**config.mk**
```make
export PLATFORM = asap7
export DESIGN_NAME = dds_sweep_ctrl
export DESIGN_NICKNAME = d
export VERILOG_FILES = /design/src/rtl/dds_sweep_ctrl.sv
export SDC_FILE = /design/constraint.sdc
export NUM_CORES = 1
export LEC_CHECK = 0
export BUFFER_PORTS_ARGS = -buffer_cell BUFx2_ASAP7_75t_R
export CORE_MARGIN = 1
export CORE_UTILIZATION = 45
export CORNER = WC
export CTS_CLUSTER_DIAMETER = 25
export DETAILED_ROUTE_END_ITERATION = 12
export PLACE_DENSITY = 0.7
export RECOVER_POWER = 50
export SYNTH_ARGS = -nofsm -noshare
export SYNTH_HDL_FRONTEND = slang
export SYNTH_SLANG_ARGS = --single-unit
```
**constraint.sdc**
```tcl
# times in ps, capacitances in fF
create_clock -name CLK -period 1030 [get_ports CLK]
set_clock_uncertainty 15 [all_clocks]
set_input_delay 103 -clock CLK [delete_from_list [all_inputs] [get_ports CLK]]
set_output_delay 103 -clock CLK [all_outputs]
set_load 10 [all_outputs]
```
**src/rtl/dds_sweep_ctrl.sv**
```systemverilog
// Linear frequency-sweep controller feeding a multi-cycle DDS.
// Steps FREQOUT from start to stop by step, holding each word for dwell
// DDS samples issued every div clocks; single-shot or wrapping sweeps.
module dds_sweep_ctrl #(
    parameter int FW = 32,
    parameter int CW = 16
) (
    input  logic          CLK,
    input  logic          RSTN,
    input  logic          CFGWE,
    input  logic [1:0]    CFGADDR,
    input  logic [31:0]   CFGDATA,
    input  logic          MODE,
    input  logic          START,
    input  logic          STOP,
    output logic [FW-1:0] FREQOUT,
    output logic          FREQEN,
    output logic          DDSEN,
    output logic          BUSY,
    output logic          DONE
);

    typedef enum logic [2:0] {IDLE, LOAD, RUN, STEP, FINISH} state_t;

    state_t        state_q, state_d;
    logic [FW-1:0] cfg_start_q, cfg_start_d, cfg_stop_q, cfg_stop_d, cfg_step_q, cfg_step_d;
    logic [CW-1:0] cfg_dwell_q, cfg_dwell_d, cfg_div_q, cfg_div_d;
    logic [FW-1:0] sh_start_q, sh_start_d, sh_stop_q, sh_stop_d, sh_step_q, sh_step_d;
    logic [CW-1:0] sh_dwell_q, sh_dwell_d, sh_div_q, sh_div_d;
    logic          sh_mode_q, sh_mode_d;
    logic [CW-1:0] pulse_cnt_q, pulse_cnt_d, div_cnt_q, div_cnt_d;
    logic [FW-1:0] freqout_q, freqout_d;
    logic          freqen_q, freqen_d, ddsen_q, ddsen_d, busy_q, busy_d, done_q, done_d;
    logic [FW:0]   next_sum;

    // Config register file, writable in any state.
    always_comb begin
        cfg_start_d = cfg_start_q;
        cfg_stop_d  = cfg_stop_q;
        cfg_step_d  = cfg_step_q;
        cfg_dwell_d = cfg_dwell_q;
        cfg_div_d   = cfg_div_q;
        if (CFGWE) begin
            unique case (CFGADDR)
                2'd0: cfg_start_d = CFGDATA[FW-1:0];
                2'd1: cfg_stop_d  = CFGDATA[FW-1:0];
                2'd2: cfg_step_d  = CFGDATA[FW-1:0];
                2'd3: begin
                    cfg_div_d   = CFGDATA[16 +: CW];
                    cfg_dwell_d = CFGDATA[0 +: CW];
                end
                default: ;
            endcase
        end
    end

    // Next-state and registered-output logic; outputs are computed one
    // cycle ahead so every output pin comes straight from a flop.
    always_comb begin
        state_d     = state_q;
        sh_start_d  = sh_start_q;
        sh_stop_d   = sh_stop_q;
        sh_step_d   = sh_step_q;
        sh_dwell_d  = sh_dwell_q;
        sh_div_d    = sh_div_q;
        sh_mode_d   = sh_mode_q;
        pulse_cnt_d = pulse_cnt_q;
        div_cnt_d   = div_cnt_q;
        freqout_d   = freqout_q;
        freqen_d    = 1'b0;
        ddsen_d     = 1'b0;
        done_d      = 1'b0;
        next_sum    = {1'b0, freqout_q} + {1'b0, sh_step_q};

        unique case (state_q)
            IDLE: begin
                if (START && !STOP) begin
                    state_d    = LOAD;
                    sh_start_d = cfg_start_q;
                    sh_stop_d  = cfg_stop_q;
                    sh_step_d  = cfg_step_q;
                    sh_dwell_d = (cfg_dwell_q == '0) ? CW'(1) : cfg_dwell_q;
                    sh_div_d   = (cfg_div_q == '0) ? CW'(1) : cfg_div_q;
                    sh_mode_d  = MODE;
                    freqout_d  = cfg_start_q;
                    freqen_d   = 1'b1;
                end
            end
            LOAD, STEP: begin
                state_d     = RUN;
                ddsen_d     = 1'b1;
                pulse_cnt_d = CW'(1);
                div_cnt_d   = '0;
            end
            RUN: begin
                // The step decision is made in the dwell-th pulse cycle so the
                // new word appears on the very next cycle.
                if (ddsen_q && (pulse_cnt_q == sh_dwell_q)) begin
                    if (!next_sum[FW] && (next_sum[FW-1:0] <= sh_stop_q)) begin
                        state_d   = STEP;
                        freqout_d = next_sum[FW-1:0];
                        freqen_d  = 1'b1;
                    end else if (sh_mode_q) begin
                        state_d   = STEP;
                        freqout_d = sh_start_q;
                        freqen_d  = 1'b1;
                    end else begin
                        state_d = FINISH;
                        done_d  = 1'b1;
                    end
                end else if (div_cnt_q == (sh_div_q - CW'(1))) begin
                    ddsen_d     = 1'b1;
                    div_cnt_d   = '0;
                    pulse_cnt_d = pulse_cnt_q + CW'(1);
                end else begin
                    div_cnt_d = div_cnt_q + CW'(1);
                end
            end
            FINISH: state_d = IDLE;
            default: state_d = IDLE;
        endcase

        if (STOP && (state_q != IDLE)) begin
            state_d   = IDLE;
            freqen_d  = 1'b0;
            ddsen_d   = 1'b0;
            done_d    = 1'b0;
            freqout_d = freqout_q;
        end

        busy_d = (state_d == LOAD) || (state_d == RUN) || (state_d == STEP);
    end

    // State, config, shadow, counter and output registers.
    always_ff @(posedge CLK or negedge RSTN) begin
        if (!RSTN) begin
            state_q     <= IDLE;
            cfg_start_q <= '0;
            cfg_stop_q  <= '0;
            cfg_step_q  <= '0;
            cfg_dwell_q <= '0;
            cfg_div_q   <= '0;
            sh_start_q  <= '0;
            sh_stop_q   <= '0;
            sh_step_q   <= '0;
            sh_dwell_q  <= '0;
            sh_div_q    <= '0;
            sh_mode_q   <= 1'b0;
            pulse_cnt_q <= '0;
            div_cnt_q   <= '0;
            freqout_q   <= '0;
            freqen_q    <= 1'b0;
            ddsen_q     <= 1'b0;
            busy_q      <= 1'b0;
            done_q      <= 1'b0;
        end else begin
            state_q     <= state_d;
            cfg_start_q <= cfg_start_d;
            cfg_stop_q  <= cfg_stop_d;
            cfg_step_q  <= cfg_step_d;
            cfg_dwell_q <= cfg_dwell_d;
            cfg_div_q   <= cfg_div_d;
            sh_start_q  <= sh_start_d;
            sh_stop_q   <= sh_stop_d;
            sh_step_q   <= sh_step_d;
            sh_dwell_q  <= sh_dwell_d;
            sh_div_q    <= sh_div_d;
            sh_mode_q   <= sh_mode_d;
            pulse_cnt_q <= pulse_cnt_d;
            div_cnt_q   <= div_cnt_d;
            freqout_q   <= freqout_d;
            freqen_q    <= freqen_d;
            ddsen_q     <= ddsen_d;
            busy_q      <= busy_d;
            done_q      <= done_d;
        end
    end

    assign FREQOUT = freqout_q;
    assign FREQEN  = freqen_q;
    assign DDSEN   = ddsen_q;
    assign BUSY    = busy_q;
    assign DONE    = done_q;

endmodule
```
==> results of run 1 <==
-- per-stage QoR --
step	cells	total power (uW)	hold slack [ps]	TNS, ps
after floorplan	2255	1637	59.75	0
after global placement	2498	1806	66.92	0
after detailed placement	2498	1820	67.69	0
after CTS	2557	2046	0.3747	0
after global routing	2567	2123	0.3586	-0.1015
final	2567	2058	6.079	0
-- Yosys cell counts (2+ instances only) --
| cell | number |
|---|---|
| DFFASRHQNx1 | 326 |
| AO21x1 | 167 |
| AND2x2 | 160 |
| NOR2x1 | 159 |
| NAND2x1 | 114 |
| AOI21x1 | 109 |
| INVx1 | 105 |
| BUFx2 | 99 |
| XNOR2x2 | 77 |
| OA21x2 | 75 |
| OA211x2 | 55 |
| OR3x1 | 54 |
| AND3x1 | 52 |
| XOR2x2 | 47 |
| OR2x2 | 40 |
| AO31x2 | 31 |
| OR4x1 | 31 |
| AOI22x1 | 29 |
| AND4x1 | 27 |
| MAJx2 | 27 |
| OAI21x1 | 24 |
| OA31x2 | 13 |
| AND5x1 | 11 |
| AO211x2 | 11 |
| AOI211x1 | 11 |
| NAND3x1 | 11 |
| AO221x1 | 9 |
| OR5x1 | 8 |
| AO32x1 | 7 |
| BUFx3 | 7 |
| AO22x1 | 6 |
| OA22x2 | 4 |
| AOI221x1 | 3 |
| BUFx12f | 3 |
| NOR3x1 | 3 |
| XNOR2x1 | 3 |
| OA221x2 | 2 |
| OAI22x1 | 2 |
-- final cells by class --
type | instances | share of cell area, %
inverters | 106 | 1.449
repair buffers | 157 | 3.791
well taps | 233 | 2.103
tie cells | 326 | 4.413
multi-input cells | 1386 | 47.57
clock inverters | 7 | 0.1986
clock buffers | 26 | 2.229
flip-flops and latches | 326 | 38.25
-- kinds of logic (layout without fill, tap and decap cells) --
family | Yosys count | in the layout
buffers and inverters | 217 | 296
DFF | 326 | 326
other | 1 | 326
and+or+nand+nor | 671 | 671
adders and majority gates | 28 | 28
AOI/OAI and AO/OA | 560 | 560
xor gates and xnor gates | 127 | 127
-- power groups by stage --
| stage | Combinational (uW) | Sequential [uW] | Clock, uW |
|---|---|---|---|
| after floorplan | 1140 | 500 | 0 |
| after global placement | 1280 | 530 | 0 |
| after detailed placement | 1290 | 533 | 0 |
| after CTS | 1290 | 528 | 224 |
| after global routing | 1350 | 537 | 233 |
| final | 1310 | 530 | 223 |
-- worst paths after layout --
| kind | from | endpoint | cells past startpoint |
|---|---|---|---|
| min in group asynchronous | RSTN | cfg_dwell_q[4] | 3 |
| worst max register to register | FREQOUT[1] | FREQOUT[23] | 18 |
| worst max-delay path | FREQOUT[1] | FREQOUT[23] | 18 |
| worst min-delay path | CFGDATA[8] | cfg_stop_q[8] | 2 |
| worst min register to register | sh_start_q[26] | sh_start_q[26] | 1 |
| max in group asynchronous | RSTN | sh_step_q[22] | 4 |
-- flip-flops by register name, indices dropped and copies added, names as in the netlist, 32 cells and up --
name,cells
sh_start_q,32
cfg_stop_q,32
sh_step_q,32
FREQOUT,32
cfg_step_q,32
sh_stop_q,32
cfg_start_q,32
-- critical path, cell delays in order (launching register included) --
cell         delay [ps]
DFFASRHQNx1         100
INVx1                42
FAx1                 48
OAI21x1              32
AO211x2              58
AND3x1               54
AO221x1              55
BUFx2                45
AO21x1               53
AND5x1               69
AOI211x1             25
AND5x1               46
OA211x2              59
OR3x1                47
AO211x2              45
OA21x2               47
INVx4                30
BUFx6f               45
AO31x2               39
-- metal layers --
| layer | GRT usage [%] | share of wire, % |
|---|---|---|
| M2 | 26.14 | 39 |
| M3 | 19.93 | 49 |
| M4 | 1.520 | 10 |
| M5 | 1.219 | 1.3 |
| M6 | 0 | 0 |
| M7 | 0 | 0 |
-- what timing repair did --
| action | 4_1_cts | 5_1_grt |
|---|---|---|
| hold buffers | 26 | 8 |
| setup buffers | 0 | 2 |
| resized for setup | 0 | 1 |
| setup endpoints to repair | 0 | 22 |
| hold endpoints to repair | 155 | 22 |
==> impl_table.tex, run 1 <==
\begin{tabular}{lr}
\hline
Metric & Value \\
\hline
\multicolumn{2}{l}{\textbf{Synthesis}} \\
Synth Register Bits & 326 \\
Post-synthesis instance area & around 290 sq um \\
Syn Area/Cell & 0.1507 sq um \\
Simple-gate area share of the yosys netlist & 21.08\% \\
Top\_reg\_cell synth & DFFASRHQNx1 \\
Largest area contributor in the netlist & DFFASRHQNx1 \\
Xor and xnor fraction of the mapped netlist area & 7.018\% \\
Most area-consuming cells after synthesis & DFFASRHQNx1 (42\%), AO21x1 (5.0\%), AND2x2 (4.8\%) \\
Main combinational cell family by area after synthesis & compound AO/OA/AOI/OAI gates \\
Number of library cell types mapped by synthesis & 46 \\
Sequential-to-total area share from yosys stat & 42.49\% \\
Post-synthesis adder-cell area fraction & 1.288\% \\
Post-synth ARST share & 100.0\% \\
Cells after Synth & roughly 1900 \\
Count of yosys warnings during synthesis & 1 \\
Area fraction in compound gates after synthesis & 23.45\% \\
Area share of the largest cell type after synthesis & 42.49\% \\
\multicolumn{2}{l}{\textbf{Setup path}} \\
Data required time at the worst endpoint & 1108 ps \\
Kind of critical path & reg2reg \\
Setup slack of the worst register-to-register path & 28 ps \\
Crit Path Max Fanout & 12 \\
Type of destination of the critical path & register \\
Arr. time, crit path & between 1000 and 1500 ps \\
Critical Path Source Type & register \\
\multicolumn{2}{l}{\textbf{Global routing}} \\
Largest net degree at the start of global routing & 89 \\
GRT overflow & 0 \\
Number of global-route vias before repair & 17567 \\
Global-route wire length before repair & 9810 microns \\
GR Util All Layers & 9.982\% \\
\multicolumn{2}{l}{\textbf{Cells and area}} \\
Final Core Density & 50.70\% \\
Share of layout cells above drive strength 1 & 31.53\% \\
Final Instance Area & 323.1 sq um \\
NumNets Final & between 2000 and 2500 \\
Leading cell types in the layout, fill and taps excluded & DFFASRHQNx1 (326), TIEHIx1 (326), AO21x1 (167), AND2x2 (160), NOR2x1 (159) \\
Area used by sequential logic in the layout & 123.6 sq um \\
Total inserted antenna cells & 0 \\
Multi-input gate area in the final layout & 153.7 sq um \\
Area added between synthesis and finish & 11.08\% \\
Layout filler cell count & 3164 \\
\multicolumn{2}{l}{\textbf{Timing}} \\
Final cycle utilization of the critical path & 97.30\% \\
Actual transition at the worst max-transition pin & roughly 540 ps \\
Setup slack of the critical path after layout & 27.77 ps \\
Number of endpoints with negative hold slack in the final report & 0 \\
Headroom to the max-slew limit & -68.83\% \\
Count of pins over their slew limit & about 470 \\
Shortest period the worst path allows & 1002 ps \\
Setup-failing EPs final & 0 \\
Achievable Freq & 0.9978 GHz \\
\multicolumn{2}{l}{\textbf{Pwr}} \\
Sequential share of power & about a quarter \\
Static Leak & 2.880 uW \\
VDD IR-drop max & 2.480 mV \\
Combinational share of power & 63.4\% \\
Proportion of power drawn by the clock network & 10.8\% \\
Power spent charging and discharging nets & a little over 900 uW \\
Switching part of the total power & between 40\% and 50\% \\
Internal Dissipation & 1143 uW \\
Areal power density over the cells & about 6400 nW/um\^{}2 \\
\multicolumn{2}{l}{\textbf{Route}} \\
DR WL/cell & between 2 and 2.5 microns \\
DR WL M3 & roughly 3100 microns \\
Number of design-rule violations left by the first detailed-router iteration & 386 \\
Routed vias & 20068 \\
Residual DRC count & 0 \\
Final wirelength & 6398 microns \\
M2 Routed Length & 2525 microns \\
Post-route antenna net violation count & 0 \\
M4 WL & 661 microns \\
Number of optimization iterations in the first detailed-route pass & 4 \\
Vias per std cell & 7.818 \\
\multicolumn{2}{l}{\textbf{Outcome}} \\
Violations in the final reports & max-slew violations \\
Status & complete, but fails checks \\
\multicolumn{2}{l}{\textbf{Place}} \\
Final Wtd Congestion & 0.5880 \\
Post-detailed-placement half-perimeter wirelength & 4758 microns \\
Pre-CTS worst setup slack & 9.367 ps \\
Buffers added on ports & 75 \\
Placed Area & roughly 310 sq um \\
\multicolumn{2}{l}{\textbf{Clock tree}} \\
TritonCTS Sinks & $\sim$330 \\
Inserted Clock Buffers & 20 \\
TritonCTS clock tree & done \\
Latest clock arrival within the worst-skew pair & 131 ps \\
H-tree depth reported by CTS & 1 \\
Clk root buf & BUFx8 \\
Longest Clk Path Bufs & 3 \\
Clock transition at the registers of the reported paths & between 20 and 25 ps \\
\multicolumn{2}{l}{\textbf{Floorplanning}} \\
Floorplan row count & 93 \\
Horizontal die dimension & 27.42 microns \\
Die Y-Extent & about 27 microns \\
I/O pin cnt & 76 \\
Core area & around 640 sq um \\
Die Footprint & 752.1 sq um \\
Initial core utilization & 45.64\% \\
\multicolumn{2}{l}{\textbf{Flow run}} \\
Max Cap Violations & 0 \\
\multicolumn{2}{l}{\textbf{Min path}} \\
Hold Crit Class & in2reg \\
\hline
\end{tabular}
No activity file was read; power rests on OpenSTA's default activity.
==> run 2, diff against run 1 <==
ABC_AREA = 1   (was default)
REMOVE_ABC_BUFFERS = 1   (was default)
==> impl_table.tex, run 2 <==
\begin{tabular}{lr}
\hline
Metric & Value \\
\hline
\multicolumn{2}{l}{\textbf{Setup path}} \\
Data required time at the worst endpoint & around 1100 ps \\
Worst reg2reg startpoint & sh\_step\_q[0] \\
Kind of critical path & reg2reg \\
Type of destination of the critical path & register \\
Critical path startpoint & sh\_step\_q[0] \\
Arr. time, crit path & 1067 ps \\
Critical Path Source Type & register \\
Crit Path Max Fanout & 23 \\
\multicolumn{2}{l}{\textbf{Place}} \\
Buffers added on ports & 75 \\
Post-detailed-placement half-perimeter wirelength & about 4900 microns \\
Final Wtd Congestion & between 0.5 and 0.6 \\
Pre-CTS worst setup slack & 36.47 ps \\
\multicolumn{2}{l}{\textbf{Timing}} \\
Actual transition at the worst max-transition pin & 494.4 ps \\
Count of pins over their slew limit & 302 \\
Achievable Freq & 1.005 GHz \\
Setup repair after global routing missed its margin & false \\
Setup-failing EPs final & 0 \\
Number of endpoints with negative hold slack in the final report & 0 \\
Shortest period the worst path allows & about 990 ps \\
Worst hold margin & 7.791 ps \\
Headroom to the max-slew limit & -54.50\% \\
Final cycle utilization of the critical path & between 90\% and 100\% \\
Total negative setup slack & 0 ps \\
Setup slack of the critical path after layout & 35.31 ps \\
\multicolumn{2}{l}{\textbf{Route}} \\
Residual DRC count & 0 \\
DR WL/cell & 2.358 microns \\
Post-route antenna net violation count & 0 \\
Vias per std cell & 7.251 \\
Final wirelength & 6593 microns \\
Number of design-rule violations left by the first detailed-router iteration & 330 \\
Routed vias & 20275 \\
Number of optimization iterations in the first detailed-route pass & 4 \\
\multicolumn{2}{l}{\textbf{Synthesis}} \\
Most area-consuming cells after synthesis & DFFASRHQNx1 (42\%), NOR2x1 (9.2\%), OAI21x1 (8.3\%) \\
Syn Area/Cell & 0.1376 sq um \\
Area share of the largest cell type after synthesis & 41.61\% \\
Largest area contributor in the netlist & DFFASRHQNx1 \\
Cells after Synth & 2158 \\
Post-synthesis instance area & around 300 sq um \\
Post-synth ARST share & 100.0\% \\
Most common cell in the netlist & DFFASRHQNx1 \\
Most frequent cells after synthesis & DFFASRHQNx1 (326), NOR2x1 (312), NAND2x1 (219) \\
Sequential-to-total area share from yosys stat & 41.61\% \\
Count of yosys warnings during synthesis & 1 \\
Synth Register Bits & approximately 330 \\
Top\_reg\_cell synth & DFFASRHQNx1 \\
Number of library cell types mapped by synthesis & 40 \\
\multicolumn{2}{l}{\textbf{Pwr}} \\
VDD IR-drop max & 2.585 mV \\
Static Leak & 2.974 uW \\
Areal power density over the cells & a little under 6000 nW/um\^{}2 \\
\multicolumn{2}{l}{\textbf{Floorplanning}} \\
Floorplan row count & between 90 and 100 \\
Horizontal die dimension & approximately 28 microns \\
Die Footprint & $\sim$770 sq um \\
Die Y-Extent & $\sim$28 microns \\
Initial core utilization & 45.62\% \\
Core area & 651.0 sq um \\
I/O pin cnt & 76 \\
\multicolumn{2}{l}{\textbf{Min path}} \\
Hold Crit Class & in2reg \\
Worst Hold Launch & CFGDATA[21] \\
\multicolumn{2}{l}{\textbf{Clock tree}} \\
Latest clock arrival within the worst-skew pair & 135 ps \\
Inserted Clock Buffers & 20 \\
Clk root buf & BUFx8 \\
TritonCTS Sinks & roughly 330 \\
TritonCTS clock tree & done \\
H-tree depth reported by CTS & 1 \\
Longest Clk Path Bufs & 3 \\
Clock transition at the registers of the reported paths & 24 ps \\
\multicolumn{2}{l}{\textbf{Outcome}} \\
Status & complete, but fails checks \\
Violations in the final reports & max-slew violations \\
\multicolumn{2}{l}{\textbf{Cells and area}} \\
NumNets Final & about 2600 \\
Leading cell types in the layout, fill and taps excluded & DFFASRHQNx1 (326), TIEHIx1 (326), NOR2x1 (312), NAND2x1 (219), OAI21x1 (212) \\
Share of layout cells above drive strength 1 & 18.75\% \\
Total inserted antenna cells & 0 \\
Area added between synthesis and finish & 10.89\% \\
Multi-input gate area in the final layout & roughly 160 sq um \\
Layout filler cell count & 3449 \\
Area used by sequential logic in the layout & 123.6 sq um \\
\multicolumn{2}{l}{\textbf{Global routing}} \\
M2 global-route usage & between 20 and 30\% \\
Global-route wire length before repair & 10170 microns \\
M3 GRT Util & roughly 22\% \\
Global routing usage on M4 & under 10\% \\
GR Util All Layers & $\sim$10\% \\
Number of global-route vias before repair & $\sim$19000 \\
Global route hottest layer & M2 \\
Largest net degree at the start of global routing & 79 \\
GRT overflow & 0 \\
\multicolumn{2}{l}{\textbf{Flow run}} \\
Max Cap Violations & 0 \\
\hline
\end{tabular}
run 2: timing repair:
action,CTS,global route
hold buffers,29,2
resized for setup,0,2
endpoints found under the hold margin,150,5
endpoints found under the setup margin,0,23
setup buffers,0,1
run 2: critical path, stage by stage, from the launching register on:
cell and delay (ps):
DFFASRHQNx1 108, NOR2x1 43, FAx1 47, INVx1 27, NAND2x1 32, NOR2x1 23, OAI21x1 28, OAI21x1 41
AOI21x1 38, XNOR2x2 70, XOR2x2 49, NAND3x1 36, INVx1 32, NAND2x1 33, INVx1 20, NAND2x1 35
NOR2x2 30, AOI21x1 48, OAI21x1 27, AOI21x1 28, BUFx4f 76, OAI21x1 33, OAI21x1 18
run 2: per-stage QoR:
step	total power, uW	cell area (sq um)	utilization (%)	cells
global route	2025	329.3	50.59	2796
finish	1952	329.3	50.59	2796
detailed placement	1726	319.4	49.07	2730
floorplan	1563	303.7	-	2384
global placement	1712	319.4	49.07	2730
CTS	1949	329.3	50.59	2793
run 2: power by group:
part	switching [uW]	internal, uW
Sequential	107	406
Combinational	755	463
Clock	106	113
Total	967	982
run 2: kinds of logic (layout without fill, tap and decap cells):
kind of cell | count (synthesis) | count (layout) | synth area share [%]
simple gates | 772 | 772 | 23.70
compound gates | 632 | 632 | 23.02
buf+inv | 317 | 394 | 5.783
xor+xnor | 101 | 101 | 5.454
fa+ha+maj | 9 | 9 | 0.4222
flops | 326 | 326 | 41.61
other cells | 1 | 326 | 0.01473
run 2: area by class of cell:
| cell class | count | area share, % |
|---|---|---|
| tie cells | 326 | 4.330 |
| flip-flops and latches | 326 | 37.52 |
| clock buffers | 26 | 2.094 |
| repair buffers | 142 | 3.311 |
| well taps | 236 | 2.090 |
| multi-input cells | 1514 | 47.43 |
| inverters | 218 | 2.944 |
| clock inverters | 8 | 0.2745 |
run 2: layer usage:
layer / vias up / wire length (microns)
M7: - / 0
M5: 2 / 130
M3: 1186 / 3372
M1: 7427 / -
M6: 0 / 0
M2: 11558 / 2441
M4: 102 / 647
run 2: final timing paths:
check / cells past startpoint / to / slack, ps
setup / recovery: 22 / FREQOUT[13] / 35
hold / removal: 2 / cfg_step_q[21] / 8
setup reg to reg: 22 / FREQOUT[13] / 35
hold reg to reg: 1 / sh_start_q[12] / 71
max in group asynchronous: 4 / div_cnt_q[8] / 532
min in group asynchronous: 3 / FREQOUT[15] / 86
==> run 3, diff against run 2 <==
--- a/config.mk
+++ b/config.mk
@@ -10,3 +10,3 @@
 export CORE_MARGIN = 1
-export CORE_UTILIZATION = 45
+export CORE_UTILIZATION = 60
 export CORNER = WC
@@ -14,3 +14,3 @@
 export DETAILED_ROUTE_END_ITERATION = 12
-export PLACE_DENSITY = 0.7
+export PLACE_DENSITY = 0.87
 export RECOVER_POWER = 50
==> constraint.sdc (replaced) <==
# times in ps, capacitances in fF
create_clock -name CLK -period 1030 [get_ports CLK]
set_clock_uncertainty 15 [all_clocks]
set_input_delay 51.5 -clock CLK [delete_from_list [all_inputs] [get_ports CLK]]
set_output_delay 51.5 -clock CLK [all_outputs]
set_load 10 [all_outputs]
==> impl_table.tex, run 3 (synthesis results as in run 2) <==
\begin{tabular}{lr}
\hline
Metric & Value \\
\hline
\multicolumn{2}{l}{\textbf{Timing}} \\
Worst hold margin & -0.2251 ps \\
Final cycle utilization of the critical path & between 90 and 100\% \\
Number of endpoints with negative hold slack in the final report & 1 \\
Setup repair after global routing missed its margin & false \\
Actual transition at the worst max-transition pin & about 630 ps \\
Shortest period the worst path allows & slightly below 1000 ps \\
Achievable Freq & 1.018 GHz \\
Count of pins over their slew limit & 434 \\
Headroom to the max-slew limit & -96.13\% \\
Setup-failing EPs final & 0 \\
Total negative setup slack & 0 ps \\
\multicolumn{2}{l}{\textbf{Clock tree}} \\
Longest Clk Path Bufs & 3 \\
TritonCTS clock tree & done \\
TritonCTS Sinks & 326 \\
Clk root buf & BUFx8 \\
Latest clock arrival within the worst-skew pair & $\sim$140 ps \\
H-tree depth reported by CTS & 1 \\
Inserted Clock Buffers & 20 \\
Clock transition at the registers of the reported paths & 25 ps \\
\multicolumn{2}{l}{\textbf{Setup path}} \\
Type of destination of the critical path & register \\
Capturing point of the worst reg2reg path & FREQOUT[17] \\
Setup slack of the worst register-to-register path & 48 ps \\
Delay of the slowest critical-path stage & 102 ps \\
Cell with the biggest individual delay on the critical path & DFFASRHQNx1 \\
Crit Path Max Fanout & 17 \\
Most prevalent standard cell on the critical path & OAI21x1 \\
Reg2Reg Depth & 23 \\
CP delay by family, top & compound AO/OA/AOI/OAI gates \\
Kind of critical path & reg2reg \\
Data required time at the worst endpoint & 1107 ps \\
CP bufs+invs & 4 \\
Ordered cell list for the critical path & INVx1, FAx1, INVx1, NAND2x1, OAI21x1, AOI21x1, OAI21x1, NAND2x2, AOI21x1, OAI21x1, INVx2, OAI21x1, NAND2x2, NAND3x2, NOR2x2, NAND2x2, NOR2x2, AOI21x1, NOR2x2, BUFx3, NAND2x1, AOI21x1, OAI21x1 \\
Worst reg2reg startpoint & FREQOUT[1] \\
Critical Path Source Type & register \\
Arr. time, crit path & 1059 ps \\
\multicolumn{2}{l}{\textbf{Place}} \\
Post-detailed-placement half-perimeter wirelength & 4636 microns \\
Cell Count Post-Placement & 2654 \\
Buffers added on ports & 75 \\
Final Wtd Congestion & 0.6041 \\
Placed Area & 317.0 sq um \\
\multicolumn{2}{l}{\textbf{Route}} \\
M4 WL & between 800 and 900 microns \\
Routed vias & 20804 \\
Number of optimization iterations in the first detailed-route pass & 4 \\
Number of design-rule violations left by the first detailed-router iteration & 463 \\
Final wirelength & between 6000 and 7000 microns \\
Vias per std cell & 7.388 \\
M2 Routed Length & 2027 microns \\
DR WL M3 & about 3400 microns \\
Residual DRC count & 0 \\
DR WL/cell & between 2 and 2.5 microns \\
Post-route antenna net violation count & 0 \\
\multicolumn{2}{l}{\textbf{Global routing}} \\
Largest net degree at the start of global routing & 84 \\
GRT overflow & 0 \\
GR Util All Layers & 13.35\% \\
Global-route wire length before repair & roughly 10000 microns \\
Number of global-route vias before repair & between 15000 and 20000 \\
\multicolumn{2}{l}{\textbf{Cells and area}} \\
NumNets Final & 2680 \\
Area added between synthesis and finish & 12.57\% \\
Leading cell types in the layout, fill and taps excluded & DFFASRHQNx1 (326), TIEHIx1 (326), NOR2x1 (312), BUFx2 (220), NAND2x1 (219) \\
Total inserted antenna cells & 0 \\
Share of layout cells above drive strength 1 & 21.57\% \\
Layout filler cell count & between 2000 and 2500 \\
Final Non-Filler Cells & between 2000 and 3000 \\
Final Instance Area & 334.3 sq um \\
\multicolumn{2}{l}{\textbf{Pwr}} \\
Switching part of the total power & 49.58\% \\
Areal power density over the cells & slightly below 6000 nW/um\^{}2 \\
VDD IR-drop max & around 2.3 mV \\
Overall power consumption & 1957 uW \\
Internal Dissipation & 983.4 uW \\
Combinational share of power & 62.1\% \\
Power spent charging and discharging nets & 970.0 uW \\
Sequential share of power & 26.4\% \\
Proportion of power drawn by the clock network & 11.5\% \\
Static Leak & 3.069 uW \\
\multicolumn{2}{l}{\textbf{Min path}} \\
Hold Path Cell Cnt & 4 \\
Worst Hold Launch & CFGDATA[31] \\
Hold Crit Class & in2reg \\
Capture endpoint of the worst hold path & cfg\_start\_q[31] \\
\multicolumn{2}{l}{\textbf{Floorplanning}} \\
I/O pin cnt & 76 \\
Core area & 491.4 sq um \\
Die Footprint & 588.0 sq um \\
Die Y-Extent & 24.25 microns \\
Horizontal die dimension & 24.25 microns \\
Floorplan row count & 82 \\
Initial core utilization & just over 60\% \\
\multicolumn{2}{l}{\textbf{Outcome}} \\
Status & complete, but fails checks \\
Violations in the final reports & negative hold slack, max-slew violations \\
\multicolumn{2}{l}{\textbf{Flow run}} \\
Max Cap Violations & 0 \\
\hline
\end{tabular}
==> run 3: cell count changes in the layout (fill, tap and decap cells not counted) <==
cell,before,now
BUFx10,1,2
BUFx16f,18,17
BUFx2,131,220
BUFx3,6,7
BUFx4f,1,0
BUFx5,3,4
BUFx6f,4,3
CKINVDCx10,0,1
CKINVDCx20,0,1
CKINVDCx5p33,1,0
INVx3,7,5
INVx4,0,4
INVx5,1,2
INVx6,1,0
==> run 3: final cells by class <==
| type | instances | area (sq um) | share of cell area, % |
|---|---|---|---|
| tie | 326 | 14.26 | 4.265 |
| inverter | 218 | 9.696 | 2.900 |
| timing repair buffer | 233 | 17.48 | 5.229 |
| tap | 164 | 4.782 | 1.430 |
| multi-input combinational | 1514 | 156.2 | 46.73 |
| sequential | 326 | 123.6 | 36.96 |
| clock buffer | 24 | 6.634 | 1.984 |
| clock inverter | 11 | 1.677 | 0.5015 |
==> run 3: worst max path at each step <==
stage,cells after the start,slack (ps),start,endpoint
floorplan,6,-1172,state_q[0],sh_div_q[0]
global placement,23,61,FREQOUT[1],FREQOUT[16]
detailed placement,23,40,sh_step_q[0],FREQOUT[15]
CTS,23,30,sh_step_q[0],FREQOUT[16]
global route,23,3,FREQOUT[1],FREQOUT[17]
finish,23,48,FREQOUT[1],FREQOUT[17]
==> run 3: power by group through the flow <==
stage | registers [uW] | clock network, uW | logic, uW
after global placement | 517 | 0 | 1180
after CTS | 515 | 224 | 1210
after detailed placement | 520 | 0 | 1200
after global routing | 523 | 233 | 1270
after floorplan | 504 | 0 | 1060
final | 517 | 224 | 1220
==> run 3: routing by layer <==
layer | GRT usage (%) | up-vias | share of wire (%)
M2 | 31.17 | 11604 | 31
M1 | - | 7610 | -
M7 | 0 | - | 0
M5 | 1.965 | 0 | 2.3
M3 | 29.48 | 1475 | 53
M6 | 0 | 0 | 0
M4 | 2.311 | 115 | 13
==> run 3: worst register-to-register path, stage delays in order (launching register included) <==
cell and delay, ps:
DFFASRHQNx1 102, INVx1 43, FAx1 67, INVx1 31, NAND2x1 33, OAI21x1 26
AOI21x1 32, OAI21x1 37, NAND2x2 37, AOI21x1 29, OAI21x1 52, INVx2 30
OAI21x1 30, NAND2x2 24, NAND3x2 37, NOR2x2 33, NAND2x2 29, NOR2x2 21
AOI21x1 49, NOR2x2 27, BUFx3 69, NAND2x1 43, AOI21x1 24, OAI21x1 20
==> run 3: repair_timing <==
action / CTS / global route
endpoints found under the setup margin: 0 / 31
hold buffers: 127 / 0
endpoints found under the hold margin: 213 / 0
setup buffers: 0 / 0
==> run 3: through the flow <==
stage	util [%]	worst slack [ps]
after CTS	68.11	30.21
after detailed placement	64.51	40.02
after global routing	68.04	3.400
after floorplan	-	-1172
after global placement	64.51	60.99
final	68.04	47.67
